This design was run with a modified .lib file in place of the original IHP SG13G2 PDK's. Gate delays, capacitances and power were changed (see the excerpt below), so these are not the results of the original IHP SG13G2. The PDK's .lef, .gds and wire RC files are unchanged.

## config.mk

```make
export PLATFORM = ihp-sg13g2
export DESIGN_NAME = axil2up_bridge
export DESIGN_NICKNAME = d
export VERILOG_FILES = /design/src/rtl/axil_pkg.sv /design/src/rtl/up_tmo.sv /design/src/rtl/axil2up_bridge.sv
export SDC_FILE = /design/constraint.sdc
export NUM_CORES = 1
export LEC_CHECK = 0
export BUFFER_PORTS_ARGS = -buffer_cell sg13g2_buf_2
export CORE_ASPECT_RATIO = 1.2
export CORE_MARGIN = 18
export CORE_UTILIZATION = 54
export DETAILED_ROUTE_END_ITERATION = 7
export HOLD_SLACK_MARGIN = 0.02
export LIB_FILES = /design/modified/sg13g2_stdcell_typ_1p20V_25C.lib
export PLACE_DENSITY = 0.95
export SETUP_SLACK_MARGIN = 0.02
export SYNTH_ARGS = -nofsm -noshare
export SYNTH_HDL_FRONTEND = slang
export SYNTH_SLANG_ARGS = --single-unit
export TNS_END_PERCENT = 50
```

## constraint.sdc

```tcl
create_clock -name clk -period 5.6 [get_ports clk]
set_input_delay 0.56 -clock clk [delete_from_list [all_inputs] [get_ports clk]]
set_output_delay 0.56 -clock clk [all_outputs]
set_load 0.02 [all_outputs]
```

## src/rtl/axil_pkg.sv

```systemverilog
// Shared definitions for the AXI4-Lite to microprocessor-bus bridge:
// response codes, bridge FSM states and the default timeout read data.
package axil_pkg;

  localparam logic [1:0]  RESP_OKAY    = 2'b00;
  localparam logic [1:0]  RESP_SLVERR  = 2'b10;
  localparam logic [31:0] TMO_DATA_DEF = 32'hDEAD_BEEF;

  typedef enum logic [2:0] {
    ST_IDLE   = 3'd0,
    ST_WR_ACT = 3'd1,
    ST_RD_ACT = 3'd2,
    ST_WR_RSP = 3'd3,
    ST_RD_RSP = 3'd4
  } state_e;

  // Round-robin pointer: which side wins when write and read are both pending.
  typedef enum logic {
    PTR_WR = 1'b0,
    PTR_RD = 1'b1
  } rr_ptr_e;

endpackage

```

## src/rtl/up_tmo.sv

```systemverilog
// Watchdog for up-side masters: counts enabled cycles since the last clear and
// pulses expire on the TMO_CYC-th enabled cycle.
module up_tmo #(
  parameter int unsigned TMO_CYC = 255
) (
  input  logic clk,
  input  logic rst_n,
  input  logic clear,
  input  logic enable,
  output logic expire
);

  localparam int CNT_W = 16;

  logic [CNT_W-1:0] cnt_q, cnt_d;

  always_comb begin
    cnt_d = cnt_q;
    if (clear)       cnt_d = '0;
    else if (enable) cnt_d = cnt_q + 1'b1;
  end

  // NOTE: state flops use non-blocking assignments so every flop samples the
  // pre-edge values of its neighbours, exactly like the hardware.
  always_ff @(posedge clk or negedge rst_n) begin
    if (!rst_n) cnt_q <= '0;
    else        cnt_q <= cnt_d;
  end

  // The owner leaves its active state on expiry, so this is a single-cycle pulse.
  assign expire = enable && !clear && (cnt_q == CNT_W'(TMO_CYC - 1));

endmodule

```

## src/rtl/axil2up_bridge.sv

```systemverilog
// AXI4-Lite slave that converts AW/W and AR handshakes into level write/read
// requests for rwsgen, holding the up-side bus stable until uprdy or timeout.
module axil2up_bridge
  import axil_pkg::*;
#(
  parameter int unsigned        ADDR_W   = 16,
  parameter int unsigned        DATA_W   = 32,
  parameter int unsigned        TMO_CYC  = 255,
  parameter logic [DATA_W-1:0]  TMO_DATA = DATA_W'(TMO_DATA_DEF)
) (
  input  logic                clk,
  input  logic                rst_n,
  input  logic                awvalid,
  output logic                awready,
  input  logic [ADDR_W-1:0]   awaddr,
  input  logic                wvalid,
  output logic                wready,
  input  logic [DATA_W-1:0]   wdata,
  input  logic [DATA_W/8-1:0] wstrb,
  output logic                bvalid,
  input  logic                bready,
  output logic [1:0]          bresp,
  input  logic                arvalid,
  output logic                arready,
  input  logic [ADDR_W-1:0]   araddr,
  output logic                rvalid,
  input  logic                rready,
  output logic [DATA_W-1:0]   rdata,
  output logic [1:0]          rresp,
  output logic                write,
  output logic                read,
  output logic [ADDR_W-1:0]   upa,
  output logic [DATA_W-1:0]   updo,
  output logic [DATA_W/8-1:0] upbe,
  input  logic [DATA_W-1:0]   updi,
  input  logic                uprdy
);

  state_e                state_q, state_d;
  rr_ptr_e               rr_q, rr_d;
  logic                  write_q, write_d, read_q, read_d;
  logic                  bvalid_q, bvalid_d, rvalid_q, rvalid_d;
  logic [1:0]            bresp_q, bresp_d, rresp_q, rresp_d;
  logic [DATA_W-1:0]     rdata_q, rdata_d, updo_q, updo_d;
  logic [ADDR_W-1:0]     upa_q, upa_d;
  logic [DATA_W/8-1:0]   upbe_q, upbe_d;

  logic wr_pend, rd_pend, wr_grant, rd_grant, is_idle, is_act, tmo_expire;

  assign wr_pend  = awvalid && wvalid;
  assign rd_pend  = arvalid;
  assign wr_grant = wr_pend && (!rd_pend || (rr_q == PTR_WR));
  assign rd_grant = rd_pend && (!wr_pend || (rr_q == PTR_RD));
  assign is_idle  = (state_q == ST_IDLE);
  assign is_act   = (state_q == ST_WR_ACT) || (state_q == ST_RD_ACT);

  // Gated by rst_n so every output reads 0 while reset is held.
  assign awready = rst_n && is_idle && wr_grant;
  assign wready  = awready;
  assign arready = rst_n && is_idle && rd_grant;

  up_tmo #(.TMO_CYC(TMO_CYC)) u_tmo (
    .clk    (clk),
    .rst_n  (rst_n),
    .clear  (!is_act),
    .enable (is_act),
    .expire (tmo_expire)
  );

  always_comb begin
    // NOTE: every next-state value defaults to its current value first, so no
    // path through the case leaves a signal unassigned and no latch is inferred.
    state_d  = state_q;
    rr_d     = rr_q;
    write_d  = write_q;
    read_d   = read_q;
    bvalid_d = bvalid_q;
    rvalid_d = rvalid_q;
    bresp_d  = bresp_q;
    rresp_d  = rresp_q;
    rdata_d  = rdata_q;
    upa_d    = upa_q;
    updo_d   = updo_q;
    upbe_d   = upbe_q;
    unique case (state_q)
      ST_IDLE: begin
        if (wr_grant) begin
          state_d = ST_WR_ACT;
          write_d = 1'b1;
          upa_d   = awaddr;
          updo_d  = wdata;
          upbe_d  = wstrb;
          rr_d    = (rr_q == PTR_WR) ? PTR_RD : PTR_WR;
        end else if (rd_grant) begin
          state_d = ST_RD_ACT;
          read_d  = 1'b1;
          upa_d   = araddr;
          rr_d    = (rr_q == PTR_WR) ? PTR_RD : PTR_WR;
        end
      end
      ST_WR_ACT: begin
        // A late uprdy coinciding with expiry still counts as a clean ack.
        if (uprdy || tmo_expire) begin
          state_d  = ST_WR_RSP;
          write_d  = 1'b0;
          bvalid_d = 1'b1;
          bresp_d  = uprdy ? RESP_OKAY : RESP_SLVERR;
        end
      end
      ST_RD_ACT: begin
        if (uprdy || tmo_expire) begin
          state_d  = ST_RD_RSP;
          read_d   = 1'b0;
          rvalid_d = 1'b1;
          rresp_d  = uprdy ? RESP_OKAY : RESP_SLVERR;
          rdata_d  = uprdy ? updi : TMO_DATA;
        end
      end
      ST_WR_RSP: begin
        if (bready) begin
          state_d  = ST_IDLE;
          bvalid_d = 1'b0;
        end
      end
      ST_RD_RSP: begin
        if (rready) begin
          state_d  = ST_IDLE;
          rvalid_d = 1'b0;
        end
      end
      default: state_d = ST_IDLE;
    endcase
  end

  always_ff @(posedge clk or negedge rst_n) begin
    if (!rst_n) begin
      state_q  <= ST_IDLE;
      rr_q     <= PTR_WR;
      write_q  <= 1'b0;
      read_q   <= 1'b0;
      bvalid_q <= 1'b0;
      rvalid_q <= 1'b0;
      bresp_q  <= RESP_OKAY;
      rresp_q  <= RESP_OKAY;
      rdata_q  <= '0;
      upa_q    <= '0;
      updo_q   <= '0;
      upbe_q   <= '0;
    end else begin
      state_q  <= state_d;
      rr_q     <= rr_d;
      write_q  <= write_d;
      read_q   <= read_d;
      bvalid_q <= bvalid_d;
      rvalid_q <= rvalid_d;
      bresp_q  <= bresp_d;
      rresp_q  <= rresp_d;
      rdata_q  <= rdata_d;
      upa_q    <= upa_d;
      updo_q   <= updo_d;
      upbe_q   <= upbe_d;
    end
  end

  assign write  = write_q;
  assign read   = read_q;
  assign bvalid = bvalid_q;
  assign rvalid = rvalid_q;
  assign bresp  = bresp_q;
  assign rresp  = rresp_q;
  assign rdata  = rdata_q;
  assign upa    = upa_q;
  assign updo   = updo_q;
  assign upbe   = upbe_q;

endmodule

```

## ihp-sg13g2_excerpts/config.mk

```make
# Excerpt of ihp-sg13g2/config.mk
# A value set with ?= is a default, which the design's own settings replace.
export DONT_USE_CELLS += \
sg13g2_lgcp_1 \
sg13g2_sighold \
sg13g2_slgcp_1 \
sg13g2_dfrbp_2
export IO_PLACER_V ?= Metal2
export IO_PLACER_H ?= Metal3
export MIN_ROUTING_LAYER    ?= Metal2
export MAX_ROUTING_LAYER    ?= Metal5
```

## ihp-sg13g2_excerpts/tech.lef

```lef
# Excerpt of ihp-sg13g2/lef/sg13g2_tech.lef
LAYER Metal1
  TYPE ROUTING ;
  DIRECTION HORIZONTAL ;
  PITCH 0.42 ;
  WIDTH 0.16 ;
END Metal1
LAYER Metal2
  TYPE ROUTING ;
  DIRECTION VERTICAL ;
  PITCH 0.48 ;
  WIDTH 0.20 ;
END Metal2
LAYER Metal3
  TYPE ROUTING ;
  DIRECTION HORIZONTAL ;
  PITCH 0.42 ;
  WIDTH 0.20 ;
END Metal3
LAYER Metal4
  TYPE ROUTING ;
  DIRECTION VERTICAL ;
  PITCH 0.48 ;
  WIDTH 0.20 ;
END Metal4
LAYER Metal5
  TYPE ROUTING ;
  DIRECTION HORIZONTAL ;
  PITCH 0.42 ;
  WIDTH 0.20 ;
END Metal5
# Excerpt of ihp-sg13g2/lef/sg13g2_stdcell.lef
SITE CoreSite
  CLASS CORE ;
  SIZE 0.48 BY 3.78 ;
END CoreSite
```

## ihp-sg13g2_excerpts/setRC.tcl

```tcl
# Excerpt of ihp-sg13g2/setRC.tcl
# kohm/um and pF/um, for estimates until the routed wires are extracted.
set_layer_rc -layer Metal2 -resistance 2.53519E-03 -capacitance 1.69121E-04
set_layer_rc -layer Metal3 -resistance 1.54329E-03 -capacitance 1.82832E-04
set_layer_rc -layer Metal4 -resistance 6.31424E-04 -capacitance 1.66454E-04
set_layer_rc -layer Metal5 -resistance 6.84051E-04 -capacitance 8.57431E-05
set_wire_rc -signal -resistance 2.07259E-03 -capacitance 1.73072E-04
set_wire_rc -clock -resistance 2.48603E-03 -capacitance 1.44812E-04
```

## ihp-sg13g2_excerpts/modified/cells.lib

```liberty
/* Modified .lib (not the original IHP SG13G2 values) */
/* An excerpt, not the whole library; the values are the modified ones that the flow read. Cells:
   for some kinds of gate, the type with the most total area after synthesis (run 1). Some cells of
   the worst setup path after layout (run 1) are included. Some of that path's arcs have their delay
   table, with only the index points near the path's slews and loads. The other tables are samples,
   cut to their first index points. Everything else is left out. */
/* /design/modified/sg13g2_stdcell_typ_1p20V_25C.lib (modified) */
library (sg13g2_stdcell_typ_1p20V_25C) {
  delay_model : table_lookup;
  capacitive_load_unit (1,pf);
  leakage_power_unit : "1pW";
  time_unit : "1ns";
  voltage_unit : "1V";
  input_threshold_pct_fall : 50;
  input_threshold_pct_rise : 50;
  nom_voltage : 1.2;
  output_threshold_pct_fall : 50;
  output_threshold_pct_rise : 50;
  slew_lower_threshold_pct_fall : 20;
  slew_lower_threshold_pct_rise : 20;
  slew_upper_threshold_pct_fall : 80;
  slew_upper_threshold_pct_rise : 80;
  power_lut_template (POWER_7x7ds1) {
    variable_1 : input_transition_time;
    variable_2 : total_output_net_capacitance;
  }
  lu_table_template (TIMING_DELAY_7x7ds1) {
    variable_1 : input_net_transition;
    variable_2 : total_output_net_capacitance;
  }
  power_lut_template (passive_POWER_7x1ds1) {
    variable_1 : input_transition_time;
  }
  cell (sg13g2_a21oi_1) {
    area : 9.072;
    cell_leakage_power : 74.41;
    pin (Y) {
      direction : "output";
      function : "!((A1*A2)+B1)";
      timing () {
        related_pin : "A1";
        timing_sense : negative_unate;
        timing_type : combinational;
        cell_rise (TIMING_DELAY_7x7ds1) {
          index_1 ("0.0186, 0.0966");
          index_2 ("0.001, 0.0234");
          values ( \
            "0.0637979, 0.243036", \
            "0.098801, 0.28718" \
          );
        }
      }
      internal_power () {
        related_pin : "B1";
        rise_power (POWER_7x7ds1) {
          index_1 ("0.0186, 0.0966");
          index_2 ("0.001, 0.0234");
          values ( \
            "0.00143311, 0.00171904", \
            "0.00139512, 0.00156001" \
          );
        }
      }
    }
    pin (A1) {
      direction : "input";
      capacitance : 0.0036167;
      rise_capacitance : 0.0035831;
      fall_capacitance : 0.0036503;
    }
    pin (A2) {
      direction : "input";
      capacitance : 0.00365939;
      rise_capacitance : 0.00371498;
      fall_capacitance : 0.00360379;
    }
    pin (B1) {
      direction : "input";
      capacitance : 0.00345395;
      rise_capacitance : 0.00353856;
      fall_capacitance : 0.00336935;
    }
  }
  cell (sg13g2_and2_1) {
    area : 9.072;
    cell_leakage_power : 75.6855;
    pin (X) {
      direction : "output";
      function : "(A*B)";
      timing () {
        related_pin : "B";
        timing_sense : positive_unate;
        timing_type : combinational;
        cell_rise (TIMING_DELAY_7x7ds1) {
          index_1 ("0.174, 0.3294, 0.6408, 1.263");
          index_2 ("0.001, 0.0234, 0.039, 0.0648");
          values ( \
            "0.165861, 0.261482, 0.320481, 0.417378", \
            "0.206906, 0.305934, 0.364828, 0.461669", \
            "0.263108, 0.372581, 0.430844, 0.527576", \
            "0.336826, 0.463988, 0.52454, 0.621158" \
          );
        }
      }
    }
    pin (A) {
      direction : "input";
      capacitance : 0.00340703;
      rise_capacitance : 0.00340946;
      fall_capacitance : 0.00340459;
    }
    pin (B) {
      direction : "input";
      capacitance : 0.0033984;
      rise_capacitance : 0.00346993;
      fall_capacitance : 0.00332687;
    }
  }
  cell (sg13g2_buf_1) {
    area : 7.2576;
    cell_leakage_power : 49.6426;
    pin (X) {
      direction : "output";
      function : "A";
      timing () {
        related_pin : "A";
        timing_sense : positive_unate;
        timing_type : combinational;
        cell_rise (TIMING_DELAY_7x7ds1) {
          index_1 ("0.174, 0.3294");
          index_2 ("0.001, 0.0234, 0.039, 0.0648");
          values ( \
            "0.120394, 0.198104, 0.248638, 0.332084", \
            "0.154173, 0.235137, 0.285576, 0.368645" \
          );
        }
        cell_fall (TIMING_DELAY_7x7ds1) {
          index_1 ("0.0186, 0.0966");
          index_2 ("0.039, 0.0648");
          values ( \
            "0.165618, 0.232195", \
            "0.205419, 0.272049" \
          );
        }
      }
    }
    pin (A) {
      direction : "input";
      capacitance : 0.00289714;
      rise_capacitance : 0.00293469;
      fall_capacitance : 0.00285958;
    }
  }
  cell (sg13g2_buf_2) {
    area : 9.072;
    pin (X) {
      direction : "output";
      function : "A";
      timing () {
        related_pin : "A";
        timing_sense : positive_unate;
        timing_type : combinational;
        cell_rise (TIMING_DELAY_7x7ds1) {
          index_1 ("0.0186, 0.0966");
          index_2 ("0.001, 0.0468");
          values ( \
            "0.0650392, 0.146394", \
            "0.10847, 0.191079" \
          );
        }
      }
    }
    pin (A) {
      direction : "input";
      capacitance : 0.00335265;
      rise_capacitance : 0.00340864;
      fall_capacitance : 0.00329667;
    }
  }
  cell (sg13g2_dfrbpq_1) {
    area : 48.9888;
    cell_leakage_power : 178.681;
    pin (Q) {
      direction : "output";
      function : "IQ";
      timing () {
        related_pin : "CLK";
        timing_sense : non_unate;
        timing_type : rising_edge;
        cell_fall (TIMING_DELAY_7x7ds1) {
          index_1 ("0.0186, 0.0966");
          index_2 ("0.001, 0.0234");
          values ( \
            "0.175885, 0.238395", \
            "0.218759, 0.281412" \
          );
        }
      }
    }
    pin (CLK) {
      direction : "input";
      capacitance : 0.0034344;
      rise_capacitance : 0.00368199;
      fall_capacitance : 0.00314555;
      internal_power () {
        rise_power (passive_POWER_7x1ds1) {
          index_1 ("0.0186, 0.0966");
          values ( \
            "0.00950025, 0.00916803" \
          );
        }
      }
    }
    pin (D) {
      direction : "input";
      capacitance : 0.00176033;
      rise_capacitance : 0.00174782;
      fall_capacitance : 0.00177285;
    }
    pin (RESET_B) {
      direction : "input";
      capacitance : 0.00630746;
      rise_capacitance : 0.00631977;
      fall_capacitance : 0.00629719;
    }
    ff (IQ,IQN) {
      clear : "RESET_B'";
      clocked_on : "CLK";
      next_state : "D";
    }
  }
  cell (sg13g2_inv_1) {
    area : 5.4432;
    cell_leakage_power : 28.9815;
    pin (Y) {
      direction : "output";
      function : "!(A)";
      timing () {
        related_pin : "A";
        timing_sense : negative_unate;
        timing_type : combinational;
        cell_rise (TIMING_DELAY_7x7ds1) {
          index_1 ("0.0186, 0.0966, 0.174");
          index_2 ("0.001, 0.0234");
          values ( \
            "0.0234438, 0.0967825", \
            "0.0454101, 0.145212", \
            "0.0563836, 0.183574" \
          );
        }
      }
    }
    pin (A) {
      direction : "input";
      capacitance : 0.00324022;
      rise_capacitance : 0.0032987;
      fall_capacitance : 0.00318175;
    }
  }
  cell (sg13g2_mux2_1) {
    area : 18.144;
    cell_leakage_power : 172.437;
    pin (X) {
      direction : "output";
      function : "(!S*A0)+(S*A1)";
      timing () {
        related_pin : "A0";
        timing_sense : positive_unate;
        timing_type : combinational;
        cell_rise (TIMING_DELAY_7x7ds1) {
          index_1 ("0.0186, 0.0966, 0.174");
          index_2 ("0.001, 0.0234");
          values ( \
            "0.126753, 0.240055", \
            "0.18373, 0.297566", \
            "0.222503, 0.337772" \
          );
        }
      }
      internal_power () {
        related_pin : "S";
        rise_power (POWER_7x7ds1) {
          index_1 ("0.0186, 0.0966, 0.174");
          index_2 ("0.001, 0.0234, 0.039");
          values ( \
            "0.00462915, 0.00482326, 0.00483728", \
            "0.00458257, 0.00476683, 0.00479662", \
            "0.00456666, 0.00471481, 0.00474623" \
          );
        }
      }
    }
    pin (A0) {
      direction : "input";
      capacitance : 0.00311422;
      rise_capacitance : 0.00316177;
      fall_capacitance : 0.00306665;
    }
    pin (A1) {
      direction : "input";
      capacitance : 0.00323076;
      rise_capacitance : 0.00327813;
      fall_capacitance : 0.0031834;
    }
    pin (S) {
      direction : "input";
      capacitance : 0.00565635;
      rise_capacitance : 0.00570818;
      fall_capacitance : 0.00560451;
    }
  }
  cell (sg13g2_nand2_1) {
    area : 7.2576;
    cell_leakage_power : 59.3093;
    pin (Y) {
      direction : "output";
      function : "!(A*B)";
      timing () {
        related_pin : "A";
        timing_sense : negative_unate;
        timing_type : combinational;
        cell_rise (TIMING_DELAY_7x7ds1) {
          index_1 ("0.0186, 0.0966");
          index_2 ("0.001, 0.0234, 0.039");
          values ( \
            "0.0408924, 0.156349, 0.234173", \
            "0.0786701, 0.233123, 0.313724" \
          );
        }
      }
    }
    pin (A) {
      direction : "input";
      capacitance : 0.00300137;
      rise_capacitance : 0.00304475;
      fall_capacitance : 0.00295799;
    }
    pin (B) {
      direction : "input";
      capacitance : 0.00309724;
      rise_capacitance : 0.00321987;
      fall_capacitance : 0.00297461;
    }
  }
  cell (sg13g2_nor2_1) {
    area : 7.2576;
    cell_leakage_power : 51.4126;
    pin (Y) {
      direction : "output";
      function : "!(A+B)";
    }
    pin (A) {
      direction : "input";
      capacitance : 0.00410492;
      rise_capacitance : 0.00406644;
      fall_capacitance : 0.00414339;
    }
    pin (B) {
      direction : "input";
      capacitance : 0.00394073;
      rise_capacitance : 0.00404024;
      fall_capacitance : 0.00384121;
    }
  }
  cell (sg13g2_nor3_1) {
    area : 9.072;
    pin (Y) {
      direction : "output";
      function : "!(A+B+C)";
      timing () {
        related_pin : "A";
        timing_sense : negative_unate;
        timing_type : combinational;
        cell_rise (TIMING_DELAY_7x7ds1) {
          index_1 ("0.0966, 0.174, 0.3294");
          index_2 ("0.001, 0.0234, 0.039");
          values ( \
            "0.132019, 0.390849, 0.567538", \
            "0.152054, 0.418841, 0.595806", \
            "0.178831, 0.469586, 0.64959" \
          );
        }
      }
    }
    pin (A) {
      direction : "input";
      capacitance : 0.00406482;
      rise_capacitance : 0.00400968;
      fall_capacitance : 0.00411996;
    }
    pin (B) {
      direction : "input";
      capacitance : 0.00408005;
      rise_capacitance : 0.00406708;
      fall_capacitance : 0.00409304;
    }
    pin (C) {
      direction : "input";
      capacitance : 0.00391333;
      rise_capacitance : 0.00401784;
      fall_capacitance : 0.00380881;
    }
  }
  cell (sg13g2_o21ai_1) {
    area : 9.072;
    cell_leakage_power : 91.1808;
    pin (Y) {
      direction : "output";
      function : "!((A1+A2)*B1)";
      timing () {
        related_pin : "A1";
        timing_sense : negative_unate;
        timing_type : combinational;
        cell_rise (TIMING_DELAY_7x7ds1) {
          index_1 ("0.0186, 0.0966");
          index_2 ("0.001, 0.0234");
          values ( \
            "0.125662, 0.420419", \
            "0.179255, 0.48134" \
          );
        }
      }
    }
    pin (A1) {
      direction : "input";
      capacitance : 0.00404586;
      rise_capacitance : 0.00415702;
      fall_capacitance : 0.0039347;
    }
    pin (A2) {
      direction : "input";
      capacitance : 0.00400872;
      rise_capacitance : 0.00423305;
      fall_capacitance : 0.00378439;
    }
    pin (B1) {
      direction : "input";
      capacitance : 0.00385156;
      rise_capacitance : 0.00395954;
      fall_capacitance : 0.00374357;
    }
  }
  cell (sg13g2_or4_1) {
    area : 14.5152;
    cell_leakage_power : 64.5367;
    pin (X) {
      direction : "output";
      function : "(A+B+C+D)";
      timing () {
        related_pin : "A";
        timing_sense : positive_unate;
        timing_type : combinational;
        cell_rise (TIMING_DELAY_7x7ds1) {
          index_1 ("0.0186, 0.0966, 0.174");
          index_2 ("0.001, 0.0234, 0.039");
          values ( \
            "0.109431, 0.222249, 0.293829", \
            "0.179221, 0.291791, 0.363395", \
            "0.227446, 0.342018, 0.413361" \
          );
        }
      }
    }
    pin (A) {
      direction : "input";
      capacitance : 0.002769;
      rise_capacitance : 0.00278309;
      fall_capacitance : 0.00275491;
    }
    pin (B) {
      direction : "input";
      capacitance : 0.00267195;
      rise_capacitance : 0.00270951;
      fall_capacitance : 0.0026344;
    }
    pin (C) {
      direction : "input";
      capacitance : 0.0026369;
      rise_capacitance : 0.00269145;
      fall_capacitance : 0.00258236;
    }
    pin (D) {
      direction : "input";
      capacitance : 0.00254905;
      rise_capacitance : 0.00266063;
      fall_capacitance : 0.00243747;
    }
  }
  cell (sg13g2_tielo) {
    area : 7.2576;
    cell_leakage_power : 19.6683;
    pin (L_LO) {
      direction : "output";
      function : "0";
    }
  }
  cell (sg13g2_xor2_1) {
    area : 14.5152;
    cell_leakage_power : 66.5341;
    pin (X) {
      direction : "output";
      function : "(A^B)";
      timing () {
        related_pin : "A";
        timing_sense : non_unate;
        timing_type : combinational;
        cell_rise (TIMING_DELAY_7x7ds1) {
          index_1 ("0.0186, 0.0966");
          index_2 ("0.001, 0.0234, 0.039");
          values ( \
            "0.09866, 0.320321, 0.472135", \
            "0.146731, 0.375929, 0.528237" \
          );
        }
      }
    }
    pin (A) {
      direction : "input";
      capacitance : 0.00700923;
      rise_capacitance : 0.00709265;
      fall_capacitance : 0.00692579;
    }
    pin (B) {
      direction : "input";
      capacitance : 0.00626544;
      rise_capacitance : 0.00636446;
      fall_capacitance : 0.00616643;
    }
  }
}
```

The following results are with the modified .lib, not the original.
# Use of the excerpt's cells after synthesis (run 1)
# synth_cells_by_type
cell_type	n	area_um2
dfrbpq_1	110	5388.8
mux2_1	37	671.3
a21oi_1	39	353.8
nor2_1	42	304.8
inv_1	55	299.4
and2_1	29	263.1
xor2_1	9	130.6
buf_1	16	116.1
nand2_1	11	79.8
o21ai_1	5	45.4
or4_1	3	43.5
nor3_1	4	36.3
buf_2	3	27.2
tielo	1	7.3
other types (16)	74	900.8
all cells	438	8668.3

# Slew, load and delay along the final worst setup path (run 1)
# Loads are pin plus wire capacitance. Wire resistance can move a delay away from a plain table lookup.
# layout_path_start
path_type	reg2out
launch_clock_arrival_ns	0.4417
# layout_path_arcs
cell_type	pins	edges	input_wire_delay_ns	input_transition_ns	fanout	load_cap_pF	arc_delay_ns	out_arrival_ns
dfrbpq_1	CLK to Q	rise to fall	0.0000	0.0474	2	0.0130	0.2251	0.6668
buf_1	A to X	fall to fall	0.0002	0.0550	8	0.0390	0.1837	0.8507
nor3_1	A to Y	fall to rise	0.0010	0.1460	4	0.0213	0.3841	1.2358
and2_1	B to X	rise to rise	0.0002	0.3883	5	0.0365	0.3677	1.6037
buf_1	A to X	rise to rise	0.0005	0.2118	6	0.0360	0.2474	1.8516
and2_1	B to X	rise to rise	0.0006	0.1770	2	0.0084	0.1981	2.0503
buf_2	A to X	rise to rise	0.0001	0.0656	1	0.0236	0.1317	2.1820
# layout_path_end
t_arrival_ns	2.1823
required_time_ns	5.0400
slack_ns	2.8577

The following results are with the modified .lib, not the original.
==> summary.md, run 1 <==
| Metric | Value |
|---|---|
| Outcome | `finished with violations` |
| Violations in the final reports | `max-fanout violations` |
| Type of the most critical hold path | `input pin to register` |
| Source-to-sink clock delay at the later pin of the worst-skew pair | `0.44 ns` |
| Number of max-cap violations | `0` |
| First-pass GRT wire length | `28.7 mm` |
| Maximum net fanout on the critical path | `8` |
| Remaining global-route overflow | `0` |
| Largest net degree at the start of global routing | `17` |
| Final-report hold violation count | `0` |
| Type of element capturing the critical path | `primary output` |
| Slack of the worst reg-to-reg path | `2.87 ns` |
| Iteration count of the initial detailed-routing pass | `4` |
| Primary FF master, synth | `sg13g2_dfrbpq_1` |
| Sequential share of the synthesized area | `62.2%` |
| Critical Path End | `awready` |
| CTS Hold Buffers Added | `0` |
| Final core area utilization | `69.8%` |
| Unrepaired setup endpoints after global routing | `false` |
| Cell Pwr Density | `236 mW/mm²` |
| Clk root buf | `sg13g2_buf_4` |
| Worst setup path start | `state_q[0]$_DFFE_PN0P_` |
| Critical R2R Launch | `u_tmo.cnt_q[6]$_DFF_PN0_` |
| Data arrival, critical path | `2.18 ns` |
| Highest clock rate | `365 MHz` |
| Row Count | `36` |
| CP Depth | `6` |
| Horizontal extent of the die | `152 µm` |
| Final slew viol count | `0` |
| Endpoint of the lowest-slack register-to-register path | `rdata[18]$_DFFE_PN0P_` |
| Dominant delay contributor by cell family on the critical path | `simple AND/OR/NAND/NOR gates` |
| All-layer global routing usage | `9.66%` |
| Total DRC errors in the routed layout | `0` |
| Fill cell instance count of the final layout | `664` |
| Starting density of the core | `55.3%` |
| Maximum VDD drop | `3.56 mV` |
| Time the worst path needs with I/O delays and setup | `2.74 ns` |
| Diode insertion count for antenna repair | `0` |
| Avg Inst Size Synth | `19.8 µm²` |
| Vias per Instance | `5.94` |
| DIE AREA | `0.0265 mm²` |
| Number of cell instances on the worst register-to-register path | `7` |
| Leakage component of the power | `146 nW` |
| Total standard cell area after synthesis | `0.00867 mm²` |
| Height of the die | `175 µm` |
| Worst Path Required | `5.04 ns` |
| Switching share of power | `33.2%` |
| Most area-hungry cell type in the Yosys netlist | `sg13g2_dfrbpq_1` |
| CTS tree | `built` |
| Placeable core area | `0.0157 mm²` |
| Total number of nets in the final design | `783` |
| Number of clock buffers inserted by TritonCTS | `17` |
| Synthesized instance count | `438` |
| Warnings from Yosys | `1` |
| Clock slew seen by the registers of the worst setup and hold paths | `0.05 ns` |
| Post-Route Hold Slack | `0.319 ns` |
| Largest incremental delay on the critical path | `0.38 ns` |
| Worst slew slack as a fraction of its limit | `73.2%` |
| Cells resized by post-CTS repair | `0` |
| Clk buf depth | `2` |
| Final clock period utilization by the worst path | `49.0%` |
| Number of synthesized register bits | `110` |
| Comb power frac | `30.3%` |
| Number of buffers and inverters on the critical path | `3` |
| Post-synthesis to final-layout area growth | `26.3%` |
| Total wire length | `19.2 mm` |
| Category of the most critical setup path | `register to primary output` |
| Yosys cell types | `30` |
| Top post-synthesis cells by area | `sg13g2_dfrbpq_1 62%, sg13g2_mux2_1 7.7%, sg13g2_a21oi_1 4.1%` |
| Initial antenna violation count | `0` |
| Number of placed I/O pins | `203` |
| CTS H-tree lvls | `4` |
| DR vias | `4011` |
| Overall power | `2.59 mW` |
| Fraction of post-synthesis cell area in the top cell type by area | `62.2%` |
| Final Wtd Congestion | `0.586` |
| Number of global-route vias before repair | `4051` |
| Setup Skew | `0.00352 ns` |
| Register share of total power | `54.6%` |
| Slew at the pin closest to its max-slew limit | `0.672 ns` |
| Library cell contributing the largest single delay on the critical path | `sg13g2_nor3_1` |
| Avg WL per Cell | `28.5 µm` |
| Fraction of power consumed by the clock network | `15.1%` |
| Setup Fix Bufs, Post-CTS | `0` |
| Final Setup Violations | `0` |
| Max-fanout violation count | `1` |
| Number of tap cells inserted | `0` |
| Total negative setup slack | `0 ns` |
| Net load switching power | `0.859 mW` |
| Final HPWL from detailed placement | `15.8 mm` |
| Remaining antenna violation count | `0` |
| Number of sinks on the clock net | `110` |
| Internal Power | `1.73 mW` |
| Kind of launch point of the worst setup path | `register` |
| Port Buffer Count | `200` |
| Share of post-route cells with drive strength above 1 | `32.7%` |
| Worst path cell trace | `buf_1 -> nor3_1 -> and2_1 -> buf_1 -> and2_1 -> buf_2` |
| Iter 0 DRT Violations | `214` |
[synthesized netlist by cell type, drive strengths merged (4+ instances only)]
cell type  count
nand3          5
nand2         12
o21ai          5
nor2          42
xnor2          8
nand4          4
buf           25
dfrbpq       110
a21oi         39
a21o          11
nor3           5
mux2          37
inv           55
xor2           9
nor2b          5
and2          29
a22oi         25
[metal layers]
metal	vias to the layer above	GRT usage, %	wire length, µm
Metal1	2007	-	-
Metal2	1846	26.6	10600
Metal3	156	13.6	7630
Metal4	2	0.173	1010
Metal5	-	0	2
[cells in the final DEF (no fill, tap or decap), drive strengths merged, types with 8 or more instances in the layout]
cell type  instances
xor2               9
a21o              11
xnor2              8
a22oi             25
and2              29
mux2              37
a21oi             39
inv               55
nor2              42
buf              261
nand2             12
dfrbpq           110
[power groups by stage]
| stage | Clock (mW) | Combinational, mW | Sequential, mW |
|---|---|---|---|
| after floorplan | 0 | 0.289 | 1.56 |
| after global placement | 0 | 0.752 | 1.41 |
| after detailed placement | 0 | 0.783 | 1.42 |
| after CTS | 0.396 | 0.789 | 1.41 |
| after global routing | 0.423 | 0.848 | 1.44 |
| final | 0.390 | 0.785 | 1.41 |
[worst min path at each step]
stage	depth (start not counted)	to	start
5_1_grt	3	rdata[21]$_DFFE_PN0P_	updi[21]
2_1_floorplan	1	rr_q$_DFFE_PN0P_	rr_q$_DFFE_PN0P_
6_report	3	rdata[15]$_DFFE_PN0P_	updi[15]
4_1_cts	3	rdata[5]$_DFFE_PN0P_	updi[5]
3_3_place_gp	2	rdata[26]$_DFFE_PN0P_	rdata[26]$_DFFE_PN0P_
3_5_place_dp	2	rdata[21]$_DFFE_PN0P_	rdata[21]$_DFFE_PN0P_
[cell families (layout without fill, tap and decap cells)]
logic type      Yosys count  after routing  synth area share (%)
other cells               1              2                0.0837
compound gates           82             82                  9.68
mux                      37             37                  7.74
flops                   110            110                  62.2
simple gates            111            111                  11.1
xor+xnor                 17             17                  2.85
buf+inv                  80            316                  6.43
[stage by stage]
stage | area (µm²) | instances | setup slack [ns]
after detailed placement | 10500 | 656 | 2.92
after floorplan | 8680 | 439 | 3.00
after CTS | 10900 | 675 | 2.83
after global routing | 10900 | 675 | 2.64
final | 10900 | 675 | 2.86
after global placement | 10500 | 656 | 3.01
[worst register-to-register path, stage by stage, from the launching register on]
cell             delay [ns]
sg13g2_dfrbpq_1        0.25
sg13g2_nand4_1         0.33
sg13g2_or4_1           0.49
sg13g2_nor3_2          0.28
sg13g2_o21ai_1         0.54
sg13g2_buf_1           0.27
sg13g2_buf_1           0.23
sg13g2_a22oi_1         0.17
[sequential cells by signal, indices dropped and copies added, names as in the netlist]
name	flops
upbe	4
write	1
bvalid	1
updo	32
read	1
rvalid	1
u_tmo.cnt_q	16
rdata	32
upa	16
rr_q	1
bresp	1
rresp	1
state_q	3
[cell type report]
| cell class | count | area [µm²] | share of cell area, % |
|---|---|---|---|
| Timing Repair Buffer | 242 | 2120 | 19.4 |
| Tie cell | 2 | 14.5 | 0.133 |
| Multi-Input combinational cell | 247 | 2720 | 24.8 |
| Inverter | 55 | 299 | 2.73 |
| Sequential cell | 110 | 5390 | 49.2 |
| Clock buffer | 19 | 410 | 3.75 |
Note: power is estimated with default switching activity, not from simulation.
==> run 2, diff against run 1 <==
--- a/config.mk
+++ b/config.mk
@@ -8,11 +8,11 @@
 export BUFFER_PORTS_ARGS = -buffer_cell sg13g2_buf_2
 export CORE_ASPECT_RATIO = 1.2
 export CORE_MARGIN = 18
-export CORE_UTILIZATION = 54
+export CORE_UTILIZATION = 50
 export DETAILED_ROUTE_END_ITERATION = 7
 export HOLD_SLACK_MARGIN = 0.02
 export LIB_FILES = /design/modified/sg13g2_stdcell_typ_1p20V_25C.lib
-export PLACE_DENSITY = 0.95
+export PLACE_DENSITY = 0.89
 export SETUP_SLACK_MARGIN = 0.02
 export SYNTH_ARGS = -nofsm -noshare
 export SYNTH_HDL_FRONTEND = slang
==> constraint.sdc (replaced) <==
create_clock -name clk -period 2.88 [get_ports clk]
set_input_delay 0.288 -clock clk [delete_from_list [all_inputs] [get_ports clk]]
set_output_delay 0.288 -clock clk [all_outputs]
set_load 0.02 [all_outputs]
The following results are with the modified .lib, not the original.
==> summary.md, run 2 (same netlist as run 1, synthesis figures left out) <==
| Metric | Value |
|---|---|
| Number of sinks on the clock net | `110` |
| Seq. cell area | `0.00539 mm²` |
| Max-fanout violation count | `1` |
| Diode insertion count for antenna repair | `0` |
| Worst hold path endpoint | `rdata[27]$_DFFE_PN0P_` |
| Clk buf depth | `2` |
| Cells resized by post-CTS repair | `0` |
| Largest net degree at the start of global routing | `17` |
| Worst Path Required | `2.59 ns` |
| Type of element capturing the critical path | `primary output` |
| Maximum VDD drop | `5.01 mV` |
| Port Buffer Count | `200` |
| Startpoint of the lowest-slack hold path | `updi[27]` |
| Most frequent standard cell in the layout excluding fill and tap cells | `sg13g2_buf_2` |
| Number of max-cap violations | `0` |
| Worst setup margin | `0.380 ns` |
| Setup Skew | `0.0279 ns` |
| Final Setup Violations | `0` |
| Overall power | `5.50 mW` |
| Category of the most critical setup path | `register to primary output` |
| Highest clock rate | `400 MHz` |
| DIE AREA | `0.0282 mm²` |
| Post-Route Hold Slack | `0.0889 ns` |
| Starting density of the core | `51.9%` |
| Vias per Instance | `6.06` |
| Post-synthesis to final-layout area growth | `31.0%` |
| Slew at the pin closest to its max-slew limit | `0.868 ns` |
| Final HPWL from detailed placement | `16.6 mm` |
| Area of the multi-input gates | `0.00272 mm²` |
| Maximum net fanout on the critical path | `8` |
| Clock slew seen by the registers of the worst setup and hold paths | `0.04 ns` |
| Number of global-route vias before repair | `4110` |
| Largest incremental delay on the critical path | `0.38 ns` |
| Type of the most critical hold path | `input pin to register` |
| Share of post-route cells with drive strength above 1 | `32.7%` |
| Number of cell instances on the worst register-to-register path | `6` |
| Number of cells on the worst hold path | `3` |
| Number of placed I/O pins | `203` |
| First-pass GRT wire length | `30.7 mm` |
| Total wire length | `20.9 mm` |
| Fill cell instance count of the final layout | `715` |
| CTS H-tree lvls | `4` |
| Library cell contributing the largest single delay on the critical path | `sg13g2_and2_1` |
| All-layer global routing usage | `9.80%` |
| CTS Hold Buffers Added | `0` |
| Remaining antenna violation count | `0` |
| Row Count | `37` |
| Final clock period utilization by the worst path | `86.8%` |
| Kind of launch point of the worst setup path | `register` |
| Placeable core area | `0.0167 mm²` |
| Total negative setup slack | `0 ns` |
| Time the worst path needs with I/O delays and setup | `2.50 ns` |
| CTS tree | `built` |
| Initial antenna violation count | `0` |
| Unrepaired setup endpoints after global routing | `false` |
| Highest-count cells in the layout ignoring fill and taps | `204 x sg13g2_buf_2, 110 x sg13g2_dfrbpq_1, 55 x sg13g2_inv_1, 47 x sg13g2_buf_1, 42 x sg13g2_nor2_1` |
| Data arrival, critical path | `2.21 ns` |
| Leakage component of the power | `165 nW` |
| Number of tap cells inserted | `0` |
| Endpoint of the lowest-slack register-to-register path | `rdata[25]$_DFFE_PN0P_` |
| DR vias | `4136` |
| Total number of nets in the final design | `790` |
| Final Wtd Congestion | `0.604` |
| Post-placement setup slack | `0.421 ns` |
| Number of clock buffers inserted by TritonCTS | `17` |
| Setup Fix Bufs, Post-CTS | `0` |
| Worst slew slack as a fraction of its limit | `65.4%` |
| Clk root buf | `sg13g2_buf_8` |
| Remaining global-route overflow | `0` |
| Worst path cell trace | `buf_1 -> nor3_1 -> and2_1 -> buf_1 -> and2_1 -> buf_2` |
| Horizontal extent of the die | `156 µm` |
| Critical R2R Launch | `u_tmo.cnt_q[6]$_DFF_PN0_` |
| Slack of the worst reg-to-reg path | `0.41 ns` |
| Avg WL per Cell | `30.7 µm` |
| Violations in the final reports | `max-fanout violations` |
| Height of the die | `180 µm` |
| Final-report hold violation count | `0` |
| Source-to-sink clock delay at the later pin of the worst-skew pair | `0.40 ns` |
| Final slew viol count | `0` |
| Outcome | `finished with violations` |
| Total DRC errors in the routed layout | `0` |
| Cell Pwr Density | `484 mW/mm²` |
| Iteration count of the initial detailed-routing pass | `4` |
| Iter 0 DRT Violations | `207` |
## run 2: critical path: cells and delay by family, from the launching register on
kind                   cells  cell delay [ns]
and+or+nand+nor            3             0.97
buffers and inverters      3             0.64
DFF                        1             0.22
## run 2: final cells by class
cell class	instances	share of cell area, %
Clock buffer	19	6.76
Inverter	55	2.64
Multi-Input combinational cell	247	23.9
Sequential cell	110	47.4
Tie cell	2	0.128
Timing Repair Buffer	249	19.1
## run 2: stage by stage
step / cells / area [µm²] / util, %
2_1_floorplan: 439 / 8680 / -
3_3_place_gp: 663 / 10600 / 63.4
3_5_place_dp: 663 / 10600 / 63.4
4_1_cts: 682 / 11400 / 68.0
5_1_grt: 682 / 11400 / 68.0
6_report: 682 / 11400 / 68.0
## run 2: layer usage
metal   part of all wire, %  wire length [µm]  GRT usage, %  vias to the layer above
Metal2                   56             11700          26.8                     1947
Metal1                    -                 -             -                     2020
Metal3                   39              8210          13.4                      160
Metal4                  4.9              1030         0.329                        9
Metal5                 0.17                35             0                        -
## run 2: worst max-delay path by stage
stage	end	from	cells after the start	slack, ns
2_1_floorplan	wready	wvalid	7	0.82
3_3_place_gp	rdata[22]$_DFFE_PN0P_	u_tmo.cnt_q[6]$_DFF_PN0_	6	0.58
3_5_place_dp	rdata[25]$_DFFE_PN0P_	u_tmo.cnt_q[6]$_DFF_PN0_	6	0.42
4_1_cts	wready	state_q[0]$_DFFE_PN0P_	6	0.32
5_1_grt	rdata[30]$_DFFE_PN0P_	u_tmo.cnt_q[6]$_DFF_PN0_	6	0.16
6_report	wready	state_q[0]$_DFFE_PN0P_	6	0.38
## run 2: power by group
group | internal (mW) | total [mW] | switching [mW]
Sequential | 2.50 | 2.76 | 0.259
Combinational | 0.514 | 1.55 | 1.03
Clock | 0.695 | 1.19 | 0.498
Total | 3.71 | 5.50 | 1.79
==> run 3, diff against run 2 <==
--- a/config.mk
+++ b/config.mk
@@ -8,11 +8,11 @@
 export BUFFER_PORTS_ARGS = -buffer_cell sg13g2_buf_2
 export CORE_ASPECT_RATIO = 1.2
 export CORE_MARGIN = 18
-export CORE_UTILIZATION = 50
+export CORE_UTILIZATION = 45
 export DETAILED_ROUTE_END_ITERATION = 7
 export HOLD_SLACK_MARGIN = 0.02
 export LIB_FILES = /design/modified/sg13g2_stdcell_typ_1p20V_25C.lib
-export PLACE_DENSITY = 0.89
+export PLACE_DENSITY = 0.85
 export SETUP_SLACK_MARGIN = 0.02
 export SYNTH_ARGS = -nofsm -noshare
 export SYNTH_HDL_FRONTEND = slang
==> constraint.sdc (replaced) <==
create_clock -name clk -period 2.3 [get_ports clk]
set_input_delay 0.23 -clock clk [delete_from_list [all_inputs] [get_ports clk]]
set_output_delay 0.23 -clock clk [all_outputs]
set_load 0.02 [all_outputs]
The following results are with the modified .lib, not the original.
==> summary.md, run 3 (same netlist as run 1, synthesis figures left out) <==
| Metric | Value |
|---|---|
| Outcome | `finished with violations` |
| Violations in the final reports | `max-fanout violations` |
| Final Wtd Congestion | `0.568` |
| Max-fanout violation count | `1` |
| Unrepaired setup endpoints after global routing | `true` |
| Port Buffer Count | `200` |
| Final Non-Filler Cells | `692` |
| Vias per Instance | `5.72` |
| Total wire length | `20.0 mm` |
| Post-synthesis to final-layout area growth | `32.8%` |
| Time the worst path needs with I/O delays and setup | `2.14 ns` |
| Category of the most critical setup path | `register to register` |
| Worst Path Required | `2.53 ns` |
| Remaining antenna violation count | `0` |
| DR vias | `3955` |
| Seq. cell area | `0.00539 mm²` |
| Maximum net fanout on the critical path | `8` |
| Number of global-route vias before repair | `4101` |
| Clk buf depth | `2` |
| Iteration count of the initial detailed-routing pass | `4` |
| Type of element capturing the critical path | `register` |
| Final-report hold violation count | `0` |
| Type of the most critical hold path | `input pin to register` |
| Number of max-cap violations | `0` |
| Placeable core area | `0.0186 mm²` |
| Area of the multi-input gates | `0.00272 mm²` |
| Starting density of the core | `46.6%` |
| Number of placed I/O pins | `203` |
| Number of buffers and inverters on the critical path | `2` |
| First-pass GRT wire length | `30.0 mm` |
| Final HPWL from detailed placement | `16.0 mm` |
| Most frequent standard cell in the layout excluding fill and tap cells | `sg13g2_buf_2` |
| Clock slew seen by the registers of the worst setup and hold paths | `0.04 ns` |
| Row Count | `39` |
| Slew at the pin closest to its max-slew limit | `0.387 ns` |
| Highest-count cells in the layout ignoring fill and taps | `208 x sg13g2_buf_2, 110 x sg13g2_dfrbpq_1, 55 x sg13g2_inv_1, 46 x sg13g2_buf_1, 42 x sg13g2_nor2_1` |
| Instance count after placement with tap cells included | `667` |
| Share of post-route cells with drive strength above 1 | `33.2%` |
| Initial antenna violation count | `0` |
| Final Setup Violations | `0` |
| DIE AREA | `0.0306 mm²` |
| Leakage component of the power | `202 nW` |
| Worst slew slack as a fraction of its limit | `84.5%` |
| Highest clock rate | `468 MHz` |
| Total DRC errors in the routed layout | `0` |
| Fill cell instance count of the final layout | `877` |
| CTS tree | `built` |
| Final slew viol count | `0` |
| Diode insertion count for antenna repair | `0` |
| Number of tap cells inserted | `0` |
| All-layer global routing usage | `8.69%` |
| Dominant delay contributor by cell family on the critical path | `simple AND/OR/NAND/NOR gates` |
| Height of the die | `188 µm` |
| Cell Pwr Density | `598 mW/mm²` |
| Total negative setup slack | `0 ns` |
| Kind of launch point of the worst setup path | `register` |
| Setup Skew | `0.0130 ns` |
| Maximum VDD drop | `16.7 mV` |
| Horizontal extent of the die | `163 µm` |
| Number of sinks on the clock net | `110` |
| Iter 0 DRT Violations | `199` |
| Avg WL per Cell | `28.8 µm` |
| Final clock period utilization by the worst path | `92.9%` |
| Largest incremental delay on the critical path | `0.42 ns` |
| Library cell contributing the largest single delay on the critical path | `sg13g2_or4_1` |
| Remaining global-route overflow | `0` |
| Slack of the worst reg-to-reg path | `0.16 ns` |
| CTS H-tree lvls | `4` |
| Total number of nets in the final design | `800` |
| Data arrival, critical path | `2.37 ns` |
| Clk root buf | `sg13g2_buf_8` |
| Largest net degree at the start of global routing | `17` |
| Post-Route Hold Slack | `0.0357 ns` |
| Number of clock buffers inserted by TritonCTS | `17` |
| Worst path cell trace | `or4_1 -> or4_1 -> nor3_2 -> o21ai_1 -> buf_1 -> buf_1 -> a22oi_1` |
| Source-to-sink clock delay at the later pin of the worst-skew pair | `0.40 ns` |
## run 3: cell count changes in the layout (fill, tap and decap cells not counted)
cell                  delta
sg13g2_and2_2            +1
sg13g2_buf_1             -1
sg13g2_dlygate4sd3_1     +5
sg13g2_buf_2             +4
sg13g2_buf_8             +1
sg13g2_buf_4             +1
sg13g2_and2_1            -1
## run 3: repair_timing
item / in CTS / in global routing
gates resized for setup: 0 / 2
hold buffers: 0 / 5
endpoints found under the setup margin: 0 / 32
setup buffers: 0 / 1
hold endpoints to repair: 0 / 5
## run 3: final timing paths
kind	start	to	cells past startpoint
min in group asynchronous	rst_n	write$_DFFE_PN0P_	2
worst max register to register	u_tmo.cnt_q[8]$_DFF_PN0_	rdata[18]$_DFFE_PN0P_	7
worst min register to register	rdata[5]$_DFFE_PN0P_	rdata[5]$_DFFE_PN0P_	2
max in group asynchronous	rst_n	upa[5]$_DFFE_PN0P_	4
worst max-delay path	u_tmo.cnt_q[8]$_DFF_PN0_	rdata[18]$_DFFE_PN0P_	7
worst min-delay path	updi[23]	rdata[23]$_DFFE_PN0P_	3
## run 3: power by group
group	internal [mW]	switching [mW]	total (mW)
combinational	0.661	1.27	1.93
sequential	3.13	0.319	3.45
clock	0.871	0.632	1.50
## run 3: stage by stage
stage	setup slack [ns]	area (µm²)	total power [mW]	util, %
after detailed placement	0.0711	10700	5.39	57.2
after floorplan	0.350	8680	4.51	-
after CTS	0.0309	11400	6.92	61.4
after global routing	0.0177	11500	7.21	61.9
after global placement	0.185	10700	5.30	57.2
final	0.163	11500	6.88	61.9
## run 3: layout make-up
| class | instances | share of cell area [%] |
|---|---|---|
| clock buffer | 19 | 6.67 |
| multi-input combinational | 247 | 23.6 |
| inverter | 55 | 2.60 |
| timing repair buffer | 259 | 20.2 |
| tie | 2 | 0.126 |
| sequential | 110 | 46.8 |
## run 3: worst min-delay path, stage by stage
cell and delay, ns:
sg13g2_buf_2 0.07, sg13g2_inv_1 0.04, sg13g2_a22oi_1 0.06
## run 3: layer usage
layer	wire (µm)	vias up	track usage [%]
Metal1	-	2041	-
Metal2	11100	1833	22.5
Metal3	8350	79	13.1
Metal4	478	2	0.0578
Metal5	31	-	0
